$ cat config.mk
export PLATFORM = ihp-sg13g2
export DESIGN_NAME = rca_byte_serial_adder
export DESIGN_NICKNAME = d
export VERILOG_FILES = /design/src/rtl/rca_pkg.sv /design/src/rtl/rca8bit.sv /design/src/rtl/rca_byte_serial_adder.sv
export SDC_FILE = /design/constraint.sdc
export NUM_CORES = 1
export LEC_CHECK = 0
export BUFFER_PORTS_ARGS = -buffer_cell sg13g2_buf_2
export CAP_MARGIN = 25
export CORE_MARGIN = 25
export CORE_UTILIZATION = 30
export DETAILED_ROUTE_END_ITERATION = 10
export PLACE_DENSITY = 0.49
export SYNTH_ARGS = -nofsm -noshare
export SYNTH_HDL_FRONTEND = slang
export SYNTH_SLANG_ARGS = --single-unit
$ cat constraint.sdc
create_clock -name clk -period 4.45 [get_ports clk]
set_clock_uncertainty 0.05 [all_clocks]
set_input_delay 0.2225 -clock clk [delete_from_list [all_inputs] [get_ports clk]]
set_output_delay 0.2225 -clock clk [all_outputs]
set_load 0.05 [all_outputs]
$ cat src/rtl/rca_pkg.sv
// Shared constants and FSM state type for the byte-serial ripple-carry adder.
package rca_pkg;

   localparam int unsigned BYTE_W = 8;

   typedef enum logic [1:0] {
      ST_IDLE = 2'd0,
      ST_RUN  = 2'd1,
      ST_DONE = 2'd2
   } state_e;

endpackage

$ cat src/rtl/rca8bit.sv
// Combinational 8-bit ripple-carry adder slice.
module rca8bit (
   input  logic [7:0] A,
   input  logic [7:0] B,
   input  logic       C,
   output logic [7:0] S,
   output logic       cout
);

   logic carry;

   // Ripple the carry bit by bit from the LSB.
   always_comb begin
      carry = C;
      S     = '0;
      for (int i = 0; i < 8; i++) begin
         S[i]  = A[i] ^ B[i] ^ carry;
         carry = (A[i] & B[i]) | (carry & (A[i] ^ B[i]));
      end
      cout = carry;
   end

endmodule

$ cat src/rtl/rca_byte_serial_adder.sv
// Wide unsigned adder that reuses one 8-bit ripple-carry slice, one byte per cycle, LSB first.
module rca_byte_serial_adder
   import rca_pkg::*;
#(
   parameter int unsigned NBYTES = 4
) (
   input  logic                     clk,
   input  logic                     rst,
   input  logic                     in_valid,
   output logic                     in_ready,
   input  logic [BYTE_W*NBYTES-1:0] a,
   input  logic [BYTE_W*NBYTES-1:0] b,
   input  logic                     cin,
   output logic                     out_valid,
   input  logic                     out_ready,
   output logic [BYTE_W*NBYTES-1:0] sum,
   output logic                     cout,
   output logic                     busy
);

   localparam int unsigned W    = BYTE_W * NBYTES;
   localparam int unsigned IdxW = (NBYTES > 1) ? $clog2(NBYTES) : 1;
   localparam logic [IdxW-1:0] IdxLast = IdxW'(NBYTES - 1);

   state_e          state_q, state_d;
   logic [W-1:0]    a_q, a_d;
   logic [W-1:0]    b_q, b_d;
   logic [W-1:0]    sum_q, sum_d;
   logic            carry_q, carry_d;
   logic            cout_q, cout_d;
   logic [IdxW-1:0] idx_q, idx_d;

   logic [7:0]      add_a, add_b, add_s;
   logic            add_cout;

   rca8bit u_rca8bit (
      .A    (add_a),
      .B    (add_b),
      .C    (carry_q),
      .S    (add_s),
      .cout (add_cout)
   );

   // Next-state, byte selection and handshake outputs.
   always_comb begin
      state_d   = state_q;
      a_d       = a_q;
      b_d       = b_q;
      sum_d     = sum_q;
      carry_d   = carry_q;
      cout_d    = cout_q;
      idx_d     = idx_q;
      add_a     = a_q[BYTE_W*idx_q +: BYTE_W];
      add_b     = b_q[BYTE_W*idx_q +: BYTE_W];
      in_ready  = 1'b0;
      out_valid = 1'b0;
      busy      = 1'b1;

      case (state_q)
         ST_IDLE: begin
            in_ready = 1'b1;
            busy     = 1'b0;
            if (in_valid) begin
               a_d     = a;
               b_d     = b;
               carry_d = cin;
               idx_d   = '0;
               sum_d   = '0;
               state_d = ST_RUN;
            end
         end
         ST_RUN: begin
            sum_d[BYTE_W*idx_q +: BYTE_W] = add_s;
            carry_d = add_cout;
            if (idx_q == IdxLast) begin
               // Hold idx at the top byte so it never leaves 0..NBYTES-1.
               cout_d  = add_cout;
               state_d = ST_DONE;
            end else begin
               idx_d = idx_q + IdxW'(1);
            end
         end
         ST_DONE: begin
            out_valid = 1'b1;
            if (out_ready) begin
               state_d = ST_IDLE;
            end
         end
         default: begin
            state_d = ST_IDLE;
         end
      endcase
   end

   // State and datapath registers with synchronous reset.
   always_ff @(posedge clk) begin
      if (rst) begin
         state_q <= ST_IDLE;
         a_q     <= '0;
         b_q     <= '0;
         sum_q   <= '0;
         carry_q <= 1'b0;
         cout_q  <= 1'b0;
         idx_q   <= '0;
      end else begin
         state_q <= state_d;
         a_q     <= a_d;
         b_q     <= b_d;
         sum_q   <= sum_d;
         carry_q <= carry_d;
         cout_q  <= cout_d;
         idx_q   <= idx_d;
      end
   end

   assign sum  = sum_q;
   assign cout = cout_q;

endmodule

==> run_results.csv, run 1 <==
group,metric,value,unit
final_layout,syn_to_final_growth,26.91,%
sta,timing.hold.ws,0.03406,ns
synthesis,syn-instance-count,530,
clock_tree,path_clk_slew,0.03,ns
route,drt.antenna.violating_nets,0,
clock_tree,cts.htree.levels,4,
clock_tree,cts_made_buffers,17,
route,vias_per_cell,5.452,
grt,grt_pass1_wl,31660,um
outcome,outcome,"finished, violations left",
critical_path,required,4.58,ns
critical_path,path_max_fanout,8,
sta,fin_tns_setup,0,ns
sta,setup_slack,2.183,ns
synthesis,netlist.area_leader.share,54.38,%
final_layout,antenna_cells,0,
worst_hold_path,hold_class,"in2reg",
synthesis,synth_cell_types,29,
grt,grt_max_degree,17,
pwr,p_leak,1168,nW
grt,track_usage,5.597,%
placed_design,pre_cts_ws,2.190,ns
floorplan,dieArea,50640,sq um
synthesis,syn-cell-area,9190,sq um
placed_design,gp_congestion,0.5372,
run,maxCapViolCount,0,
synthesis,synth.most_common_cell,"nand2_1",
synthesis,ys_seq_elements,102,
placed_design,placed_cells,747,
critical_path,rr_endpoint,"sum[31]$_SDFFE_PP0P_",
sta,fin_crit_sh,50.94,%
synthesis,synthFlopType,"dfrbpq_1",
outcome,violations,"max-fanout violations",
sta,rsz0062_at_grt,"no",
route,drc,0,
sta,hold_viol,0,
sta,drv_slew,0,
floorplan,coreArea,29640,sq um
critical_path,arrival,2.40,ns
sta,worstMarginPinSlew,0.5536,ns
synthesis,netlist_top_cells_count,"nand2_1, dfrbpq_1, a21oi_1, buf_1",
synthesis,ys_top_cells_by_area,"dfrbpq_1, nand2_1, a21oi_1",
synthesis,yosysTopAreaCell,"dfrbpq_1",
critical_path,reg2reg_slack,2.18,ns
clock_tree,cts_sinks,102,
grt,grt_pass1_vias,4610,
clock_tree,ctsResizeCount,0,
clock_tree,clk_path_buf_depth,2,
synthesis,avgSynthCellArea,17.34,sq um
sta,slew_headroom,77.92,%
clock_tree,insertion_delay,0.30,ns
worst_hold_path,hold_path_depth,2,
grt,grt-ovfl-total,0,
pwr,peakVddDrop,0.004075,V
grt,antenna_found_initial,0,
clock_tree,cts_tree,"built",
final_layout,nets,835,
sta,max_freq,0.4412,GHz
sta,drv_fanout,1,
route,vias,4220,
route,first_iter_violations,166,
floorplan,start_util,31.01,%
floorplan,row_count,45,
floorplan,die_x,225.0,um
floorplan,taps,0,
sta,setup_violations,0,
synthesis,synth-seq-area-share,54.38,%
clock_tree,cts_setup_buffers,0,
worst_hold_path,holdPathEnd,"a_q[31]$_SDFFE_PP0P_",
sta,post-route-min-period,2.267,ns
pwr,p_per_area,198.2,nW/um^2
route,wl,21080,um
final_layout,finalNonFillerCells,774,
placed_design,dp.final_hpwl,17490,um
final_layout,final_util,39.35,%
floorplan,ios,105,
synthesis,yosysWarnings,1,
critical_path,r2r_start,"idx_q[0]$_SDFFE_PP0P_",
clock_tree,hold_buffers,0,
clock_tree,root_buffer,"buf_8",
route,drt_pass1_iterations,4,
critical_path,critPathCaptureType,"register",
critical_path,reg2regPathDepth,10,
final_layout,drive_above_1_share,16.02,%
critical_path,path_class,"reg2reg",
placed_design,port_buffers,104,
route,wl_per_cell,27.23,um
worst_hold_path,hp-start,"rst",
floorplan,die_h,225.0,um
critical_path,worstSetupStartpointType,"register",
## power breakdown
part           internal, mW  total, mW  switching [mW]
Combinational        0.0721      0.180           0.108
Sequential             1.29       1.30          0.0164
Clock                 0.545      0.827           0.281
## worst max-delay path, stage by stage, from the launching register on
cell	delay [ns]
dfrbpq_1	0.31
buf_1	0.37
mux4_1	0.37
nand2_1	0.08
nand3_1	0.09
o21ai_1	0.19
a221oi_1	0.17
o21ai_1	0.14
buf_1	0.18
nand4_1	0.14
nand3_1	0.07
## per-stage QoR
step | area, sq um | total power [mW]
2_1_floorplan | 9923 | 1.432
3_3_place_gp | 10860 | 1.496
3_5_place_dp | 10860 | 1.498
4_1_cts | 11660 | 2.326
5_1_grt | 11660 | 2.380
6_report | 11660 | 2.312
## logic make-up after synthesis
group / count (synthesis) / share of synthesized area, %
compound gates: 110 / 11.33
xor+xnor: 16 / 2.527
simple gates: 239 / 20.51
other cells: 1 / 0.07898
mux: 16 / 6.634
buf+inv: 46 / 4.541
flops: 102 / 54.38
## sequential cells by signal, summed over array words and instances, names as in the netlist
signal,cells
a_q,32
b_q,32
carry_q,1
cout,1
idx_q,2
state_q,2
sum,32
## cell type report
type	instances	area (sq um)
Fill cell	1908	17980
Inverter	6	32.66
Sequential cell	102	4997
Timing Repair Buffer	156	1321
Multi-Input combinational cell	381	3769
Clock inverter	10	54.43
Clock buffer	17	749.3
Tie cell	102	740.3
## placed cells by master, fill, tap and decap left out, types with 3 or more instances in the layout
| cell type | instances |
|---|---|
| a21oi_1 | 89 |
| a22oi_1 | 13 |
| and2_1 | 6 |
| buf_1 | 52 |
| buf_16 | 16 |
| buf_2 | 104 |
| dfrbpq_1 | 102 |
| inv_1 | 16 |
| mux4_1 | 16 |
| nand2_1 | 154 |
| nand2b_1 | 3 |
| nand3_1 | 28 |
| nand3b_1 | 4 |
| nand4_1 | 3 |
| nor2_1 | 28 |
| nor2b_1 | 4 |
| o21ai_1 | 4 |
| tiehi | 102 |
| xnor2_1 | 13 |
| xor2_1 | 3 |
## layer usage
layer | up-vias | track usage (%) | routed length (um)
Metal1 | 2280 | - | -
Metal2 | 1914 | 13.36 | 11050
Metal3 | 26 | 9.416 | 9824
Metal4 | 0 | 0 | 206
Metal5 | - | 0 | 0
## worst max-delay path by stage
stage,endpoint,from,cells after the start
floorplan,carry_q$_SDFFE_PP0P_,idx_q[0]$_SDFFE_PP0P_,10
global placement,sum[31]$_SDFFE_PP0P_,idx_q[0]$_SDFFE_PP0P_,10
detailed placement,sum[31]$_SDFFE_PP0P_,idx_q[0]$_SDFFE_PP0P_,10
CTS,sum[31]$_SDFFE_PP0P_,idx_q[0]$_SDFFE_PP0P_,10
global route,sum[31]$_SDFFE_PP0P_,idx_q[0]$_SDFFE_PP0P_,10
finish,sum[31]$_SDFFE_PP0P_,idx_q[0]$_SDFFE_PP0P_,10
Note: power is estimated with default switching activity, not from simulation.
==> run 2: changes to the inputs <==
ABC_AREA = 1   (was not set)
PLACE_DENSITY = 0.51   (was 0.49)
clock period = 1.9 ns   (was 4.45 ns; I/O delays follow)
==> run 2 against run 1 <==
The flow still finishes with violations (max-fanout violations). Via count rose by 11%. Maximum frequency rose by 21%. First-iteration DRC count rose by 3.0%. Synthesized cell count rose by 9.2%. Register-to-register slack got worse by 2.2 ns. Combinational power rose to 3.8 times the previous value. Sequential power rose by 140%. Flip-flop and latch count did not move. Largest cell class unchanged. Largest power group unchanged. Highest routed layer unchanged.
==> run_results.csv, run 2 <==
group,metric,value,unit
floorplan,ios,105,
route,wl,22570,um
route,top_layer_used,"Metal4",
sta,rsz0062_at_grt,"yes",
grt,antenna_found_initial,0,
clock_tree,clk_path_buf_depth,2,
route,vias_per_cell,5.075,
floorplan,die_x,222.9,um
clock_tree,path_clk_slew,0.03,ns
synthesis,syn-instance-count,579,
sta,hold_viol,0,
critical_path,reg2regPathDepth,20,
grt,grt_pass1_wl,33210,um
final_layout,register_area,5000,sq um
pwr,p_leak,1097,nW
synthesis,yosysTopAreaCell,"dfrbpq_1",
critical_path,path_class,"reg2reg",
pwr,p_per_area,442.3,nW/um^2
final_layout,final_cell_mix,"buf_2, a21oi_1, tiehi",
outcome,violations,"max-fanout violations",
route,drt.antenna.violating_nets,0,
clock_tree,root_buffer,"buf_8",
sta,drv_fanout,1,
pwr,peakVddDrop,0.007872,V
floorplan,taps,0,
critical_path,arrival,2.00,ns
critical_path,r2r_start,"idx_q[1]$_SDFFE_PP0P_",
pwr,seq_power_share,54.5,%
pwr,netSwitchingFraction,19.03,%
final_layout,final_common_cell,"buf_2",
synthesis,netlist_top_cells_count,"a21oi_1, dfrbpq_1, nand2_1, inv_1, o21ai_1",
synthesis,netlist.area_leader.share,55.71,%
sta,post-route-min-period,1.876,ns
route,vias,4689,
sta,setup_violations,0,
route,drc,0,
outcome,outcome,"finished, violations left",
route,metal2_length,11970,um
floorplan,dieArea,49690,sq um
clock_tree,cts_tree,"built",
grt,grt-ovfl-total,0,
critical_path,critPathSlowestCell,"dfrbpq_2",
synthesis,syn-cell-area,8970,sq um
final_layout,fill_cells,1807,
grt,track_usage,6.029,%
sta,fin_tns_setup,0,ns
critical_path,reg2reg_slack,0.02,ns
route,drt_pass1_iterations,4,
floorplan,start_util,30.60,%
clock_tree,cts_sinks,102,
run,maxCapViolCount,0,
critical_path,path_cells,"buf_1 -> nand2_2 -> o21ai_1 -> nand2b_1 -> nand2_2 -> nand2_2 -> o21ai_1 -> nand2_1 -> nand2_2 -> nand2_2 -> nand2_2 -> nand2_2 -> nand2_2 -> nand2_2 -> nand2_2 -> nand2_2 -> nand2_2 -> nand2_2 -> nand3_1 -> a21oi_1",
pwr,power_frac_comb,12.0,%
synthesis,ys_top_cells_by_area,"dfrbpq_1, a21oi_1, nand2_1",
worst_hold_path,holdPathEnd,"carry_q$_SDFFE_PP0P_",
critical_path,path_max_fanout,8,
final_layout,syn_to_final_growth,44.52,%
synthesis,synth_cell_types,22,
critical_path,critPathCaptureType,"register",
placed_design,dp.final_hpwl,17430,um
pwr,power,5.734,mW
synthesis,synth-seq-area-share,55.71,%
sta,max_freq,0.5330,GHz
sta,drv_slew,0,
route,first_iter_violations,171,
synthesis,synthFlopType,"dfrbpq_1",
floorplan,row_count,45,
worst_hold_path,hold_path_depth,3,
pwr,power.share.clock,33.6,%
final_layout,antenna_cells,0,
final_layout,multi_input_area,3271,sq um
critical_path,critPathMostFrequentCell,"nand2_2",
floorplan,die_h,222.9,um
grt,grt_pass1_vias,4865,
synthesis,ys_seq_elements,102,
clock_tree,insertion_delay,0.30,ns
critical_path,required,2.02,ns
pwr,switchingPower,1.091,mW
worst_hold_path,hold_class,"in2reg",
grt,grt_max_degree,17,
critical_path,critPathMaxStageDelay,0.23,ns
sta,slew_headroom,86.67,%
placed_design,gp_congestion,0.5161,
placed_design,port_buffers,104,
sta,setup_slack,0.02382,ns
floorplan,coreArea,29310,sq um
clock_tree,cts.htree.levels,4,
synthesis,yosysWarnings,1,
synthesis,avgSynthCellArea,15.49,sq um
route,route.metal4.wl,337,um
route,metal3_length,10260,um
final_layout,final_util,44.23,%
route,wl_per_cell,24.43,um
sta,fin_crit_sh,98.75,%
pwr,internal_power,4.642,mW
clock_tree,cts_made_buffers,17,
worst_hold_path,hp-start,"cin",
final_layout,drive_above_1_share,18.51,%
sta,worstMarginPinSlew,0.3343,ns
final_layout,nets,985,
critical_path,worstSetupStartpointType,"register",
sta,timing.hold.ws,0.02706,ns
placed_design,pre_cts_ws,-0.04390,ns
critical_path,rr_endpoint,"sum[15]$_SDFFE_PP0P_",
[run 2: cell types whose count changed after synthesis, moves of 6 or more]
| cell | previous run | this run |
|---|---|---|
| nand2_1 | 154 | 99 |
| mux4_1 | 16 | 0 |
| o21ai_1 | 4 | 69 |
| nand3_1 | 28 | 15 |
| buf_1 | 35 | 29 |
| xnor2_1 | 13 | 1 |
| a21oi_1 | 89 | 102 |
| xor2_1 | 3 | 12 |
| inv_1 | 6 | 76 |
| nand2_2 | 0 | 15 |
| a22oi_1 | 13 | 21 |
| nor2_1 | 28 | 18 |
[run 2: what timing repair did]
| action | CTS | global route |
|---|---|---|
| pin swaps | 1 | 13 |
| setup buffers | 0 | 19 |
| endpoints found under the setup margin | 14 | 17 |
| hold endpoints to repair | 68 | 0 |
| resized for setup | 2 | 15 |
| hold buffers | 66 | 0 |
[run 2: area by class of cell]
class                           instances  area share, %
Timing Repair Buffer                  251          20.94
Sequential cell                       102          38.57
Inverter                               78          3.345
Clock inverter                         10         0.4199
Tie cell                              102          5.710
Multi-Input combinational cell        364          25.23
Clock buffer                           17          5.780
[run 2: power by group through the flow]
stage | clock network [mW] | registers [mW] | logic, mW
2_1_floorplan | 0 | 3.16 | 0.314
3_3_place_gp | 0 | 3.15 | 0.542
3_5_place_dp | 0 | 3.15 | 0.550
4_1_cts | 1.97 | 3.12 | 0.636
5_1_grt | 2.06 | 3.13 | 0.759
6_report | 1.92 | 3.12 | 0.686
[run 2: critical path, delay by kind of cell, from the launching register on]
family / cells / cell delay (ns)
flip-flops: 1 / 0.23
buffers and inverters: 1 / 0.12
AND/OR/NAND/NOR: 16 / 1.04
AO/OA/AOI/OAI: 3 / 0.31
[run 2: through the flow]
| stage | instances | cell area, sq um |
|---|---|---|
| 6_report | 924 | 12960 |
| 3_3_place_gp | 812 | 10860 |
| 5_1_grt | 924 | 12960 |
| 4_1_cts | 905 | 12740 |
| 3_5_place_dp | 812 | 10860 |
| 2_1_floorplan | 680 | 9703 |
[run 2: routing by layer]
layer / vias to the layer above / global-route usage [%]
Metal3: 57 / 10.00
Metal5: - / 0
Metal1: 2553 / -
Metal4: 0 / 0
Metal2: 2079 / 14.58
[run 2: worst max path at each step]
stage	from	endpoint	depth (start not counted)
after floorplan	state_q[1]$_SDFFE_PP0P_	b_q[11]$_SDFFE_PP0P_	8
after global placement	idx_q[0]$_SDFFE_PP0P_	sum[15]$_SDFFE_PP0P_	19
after detailed placement	idx_q[0]$_SDFFE_PP0P_	sum[15]$_SDFFE_PP0P_	19
after CTS	idx_q[0]$_SDFFE_PP0P_	sum[15]$_SDFFE_PP0P_	19
after global routing	idx_q[1]$_SDFFE_PP0P_	sum[23]$_SDFFE_PP0P_	20
final	idx_q[1]$_SDFFE_PP0P_	sum[15]$_SDFFE_PP0P_	20
[run 2: kinds of logic (layout without fill, tap and decap cells)]
kind of cell	after synthesis	in the layout	synth area share, %
simple gates	156	156	13.80
other cells	1	102	0.08091
flops	102	102	55.71
xor+xnor	13	13	2.104
buf+inv	112	356	7.990
compound gates	195	195	20.32
==> run 3: changes to the inputs <==
CTS_BUF_LIST = sg13g2_buf_8   (was not set)
==> run 3 against run 2 <==
The flow still finishes with violations (max-fanout violations). Global-route usage is essentially flat. Cell count shrank 0.22%. Combinational power shrank 3.1%. Sequential share of layout area grew 1.3 points. Critical path depth is the same. Final area shrank 3.3%. Total power shrank 13%. Clock power shrank 37%. Die area is the same. Routed wire length shrank 0.58%. Worst setup slack gained 0.012 ns. Worst hold slack lost 0.011 ns. Largest power group unchanged.
==> run_results.csv, run 3 (synthesized netlist as in run 2, its figures left out) <==
group,metric,value,unit
floorplan,start_util,30.60,%
floorplan,coreArea,29310,sq um
sta,fin_crit_sh,98.13,%
critical_path,path_max_fanout,8,
grt,antenna_found_initial,0,
floorplan,die_x,222.9,um
sta,post-route-min-period,1.864,ns
sta,worstMarginPinSlew,0.3333,ns
clock_tree,cts_made_buffers,17,
final_layout,final_common_cell,"buf_2",
clock_tree,path_clk_slew,0.03,ns
pwr,peakVddDrop,0.01583,V
final_layout,drive_above_1_share,18.87,%
grt,grt-ovfl-total,0,
floorplan,ios,105,
route,drc,0,
sta,rsz0062_at_grt,"yes",
grt,grt_max_degree,17,
clock_tree,clk_path_buf_depth,2,
sta,drv_slew,0,
floorplan,dieArea,49690,sq um
route,wl,22440,um
pwr,p_per_area,398.8,nW/um^2
sta,slew_headroom,86.71,%
route,wl_per_cell,24.34,um
route,drt.antenna.violating_nets,0,
clock_tree,cts_sinks,102,
floorplan,row_count,45,
placed_design,pre_cts_ws,-0.04390,ns
critical_path,arrival,1.92,ns
worst_hold_path,hold_class,"in2reg",
grt,track_usage,6.019,%
floorplan,die_h,222.9,um
route,drt_pass1_iterations,5,
final_layout,antenna_cells,0,
grt,grt_pass1_wl,33040,um
clock_tree,insertion_delay,0.23,ns
final_layout,final_util,42.77,%
critical_path,path_cells,"buf_1 -> nand2_2 -> o21ai_1 -> nand2b_1 -> nand2_2 -> nand2_2 -> o21ai_1 -> nand2_1 -> nand2_2 -> nand2_2 -> nand2_2 -> nand2_2 -> nand2_2 -> nand2_2 -> nand2_2 -> nand2_2 -> nand2_2 -> nand2_2 -> nand3_1 -> a21oi_1",
placed_design,gp_congestion,0.5161,
placed_design,dp.final_hpwl,17430,um
route,vias_per_cell,5.092,
sta,drv_fanout,1,
sta,setup_violations,0,
route,first_iter_violations,217,
route,vias,4695,
sta,max_freq,0.5364,GHz
critical_path,critPathCaptureType,"register",
final_layout,final_cell_mix,"buf_2, a21oi_1, tiehi",
pwr,p_leak,1110,nW
final_layout,syn_to_final_growth,39.77,%
outcome,outcome,"finished, violations left",
sta,setup_slack,0.03555,ns
critical_path,critPathMaxStageDelay,0.24,ns
critical_path,required,1.96,ns
critical_path,worstSetupStartpointType,"register",
critical_path,critPathSlowestCell,"dfrbpq_2",
sta,hold_viol,0,
outcome,violations,"max-fanout violations",
floorplan,taps,0,
pwr,power,5.000,mW
critical_path,path_class,"reg2reg",
run,maxCapViolCount,0,
final_layout,nets,983,
clock_tree,cts_tree,"built",
clock_tree,cts.htree.levels,4,
critical_path,critPathMostFrequentCell,"nand2_2",
placed_design,port_buffers,104,
grt,grt_pass1_vias,4846,
clock_tree,root_buffer,"buf_8",
==> run 3: changes by cell type in the layout (fill, tap and decap cells not counted), sizes merged <==
cell	change
buf	+5
dlygate4sd3	-7
==> run 3: through the flow <==
step	hold WS (ns)	area, sq um	TNS, ns	cells
final	0.01628	12540	0	922
after CTS	0.002074	12260	0	897
after global placement	0.2114	10860	-0.02053	812
after detailed placement	0.2137	10860	-0.1746	812
after global routing	0.008376	12540	-1.066	922
after floorplan	0.1444	9703	0	680
==> run 3: timing repair <==
action                                  4_1_cts  5_1_grt
endpoints found under the hold margin        60        1
pin swaps                                     0       19
hold buffers                                 58        1
setup buffers                                 0       24
endpoints found under the setup margin       14       14
resized for setup                             2       19
==> run 3: per-layer routing <==
| metal | up-vias | part of all wire, % | track usage (%) | routed length, um |
|---|---|---|---|---|
| Metal2 | 2101 | 53 | 14.67 | 11840 |
| Metal4 | 0 | 1.5 | 0.008947 | 334 |
| Metal1 | 2547 | - | - | - |
| Metal5 | - | 0 | 0 | 0 |
| Metal3 | 47 | 46 | 9.892 | 10260 |
==> run 3: final cells by class <==
cell class / count / area [sq um]
sequential: 102 / 5000
timing repair buffer: 249 / 2624
fill: 1847 / 16770
inverter: 78 / 435.5
tie: 102 / 740.3
clock inverter: 10 / 54.43
multi-input combinational: 364 / 3282
clock buffer: 17 / 401.0
==> run 3: where the power goes <==
| group | internal, mW | switching, mW |
|---|---|---|
| sequential | 3.07 | 0.0524 |
| clock | 0.668 | 0.544 |
| combinational | 0.276 | 0.390 |
==> run 3: critical path, delay by kind of cell, from the launching register on <==
family	cells	cell delay, ns
AO/OA/AOI/OAI	3	0.31
buffers and inverters	1	0.12
flip-flops	1	0.24
AND/OR/NAND/NOR	16	1.00
==> run 3: path summary, 6_finish.rpt <==
path,from,to,slack (ns),depth (start not counted)
worst max-delay path,idx_q[1]$_SDFFE_PP0P_,sum[15]$_SDFFE_PP0P_,0.04,20
worst min-delay path,b[16],b_q[16]$_SDFFE_PP0P_,0.02,3
worst max register to register,idx_q[1]$_SDFFE_PP0P_,sum[15]$_SDFFE_PP0P_,0.04,20
worst min register to register,b_q[17]$_SDFFE_PP0P_,b_q[17]$_SDFFE_PP0P_,0.25,2
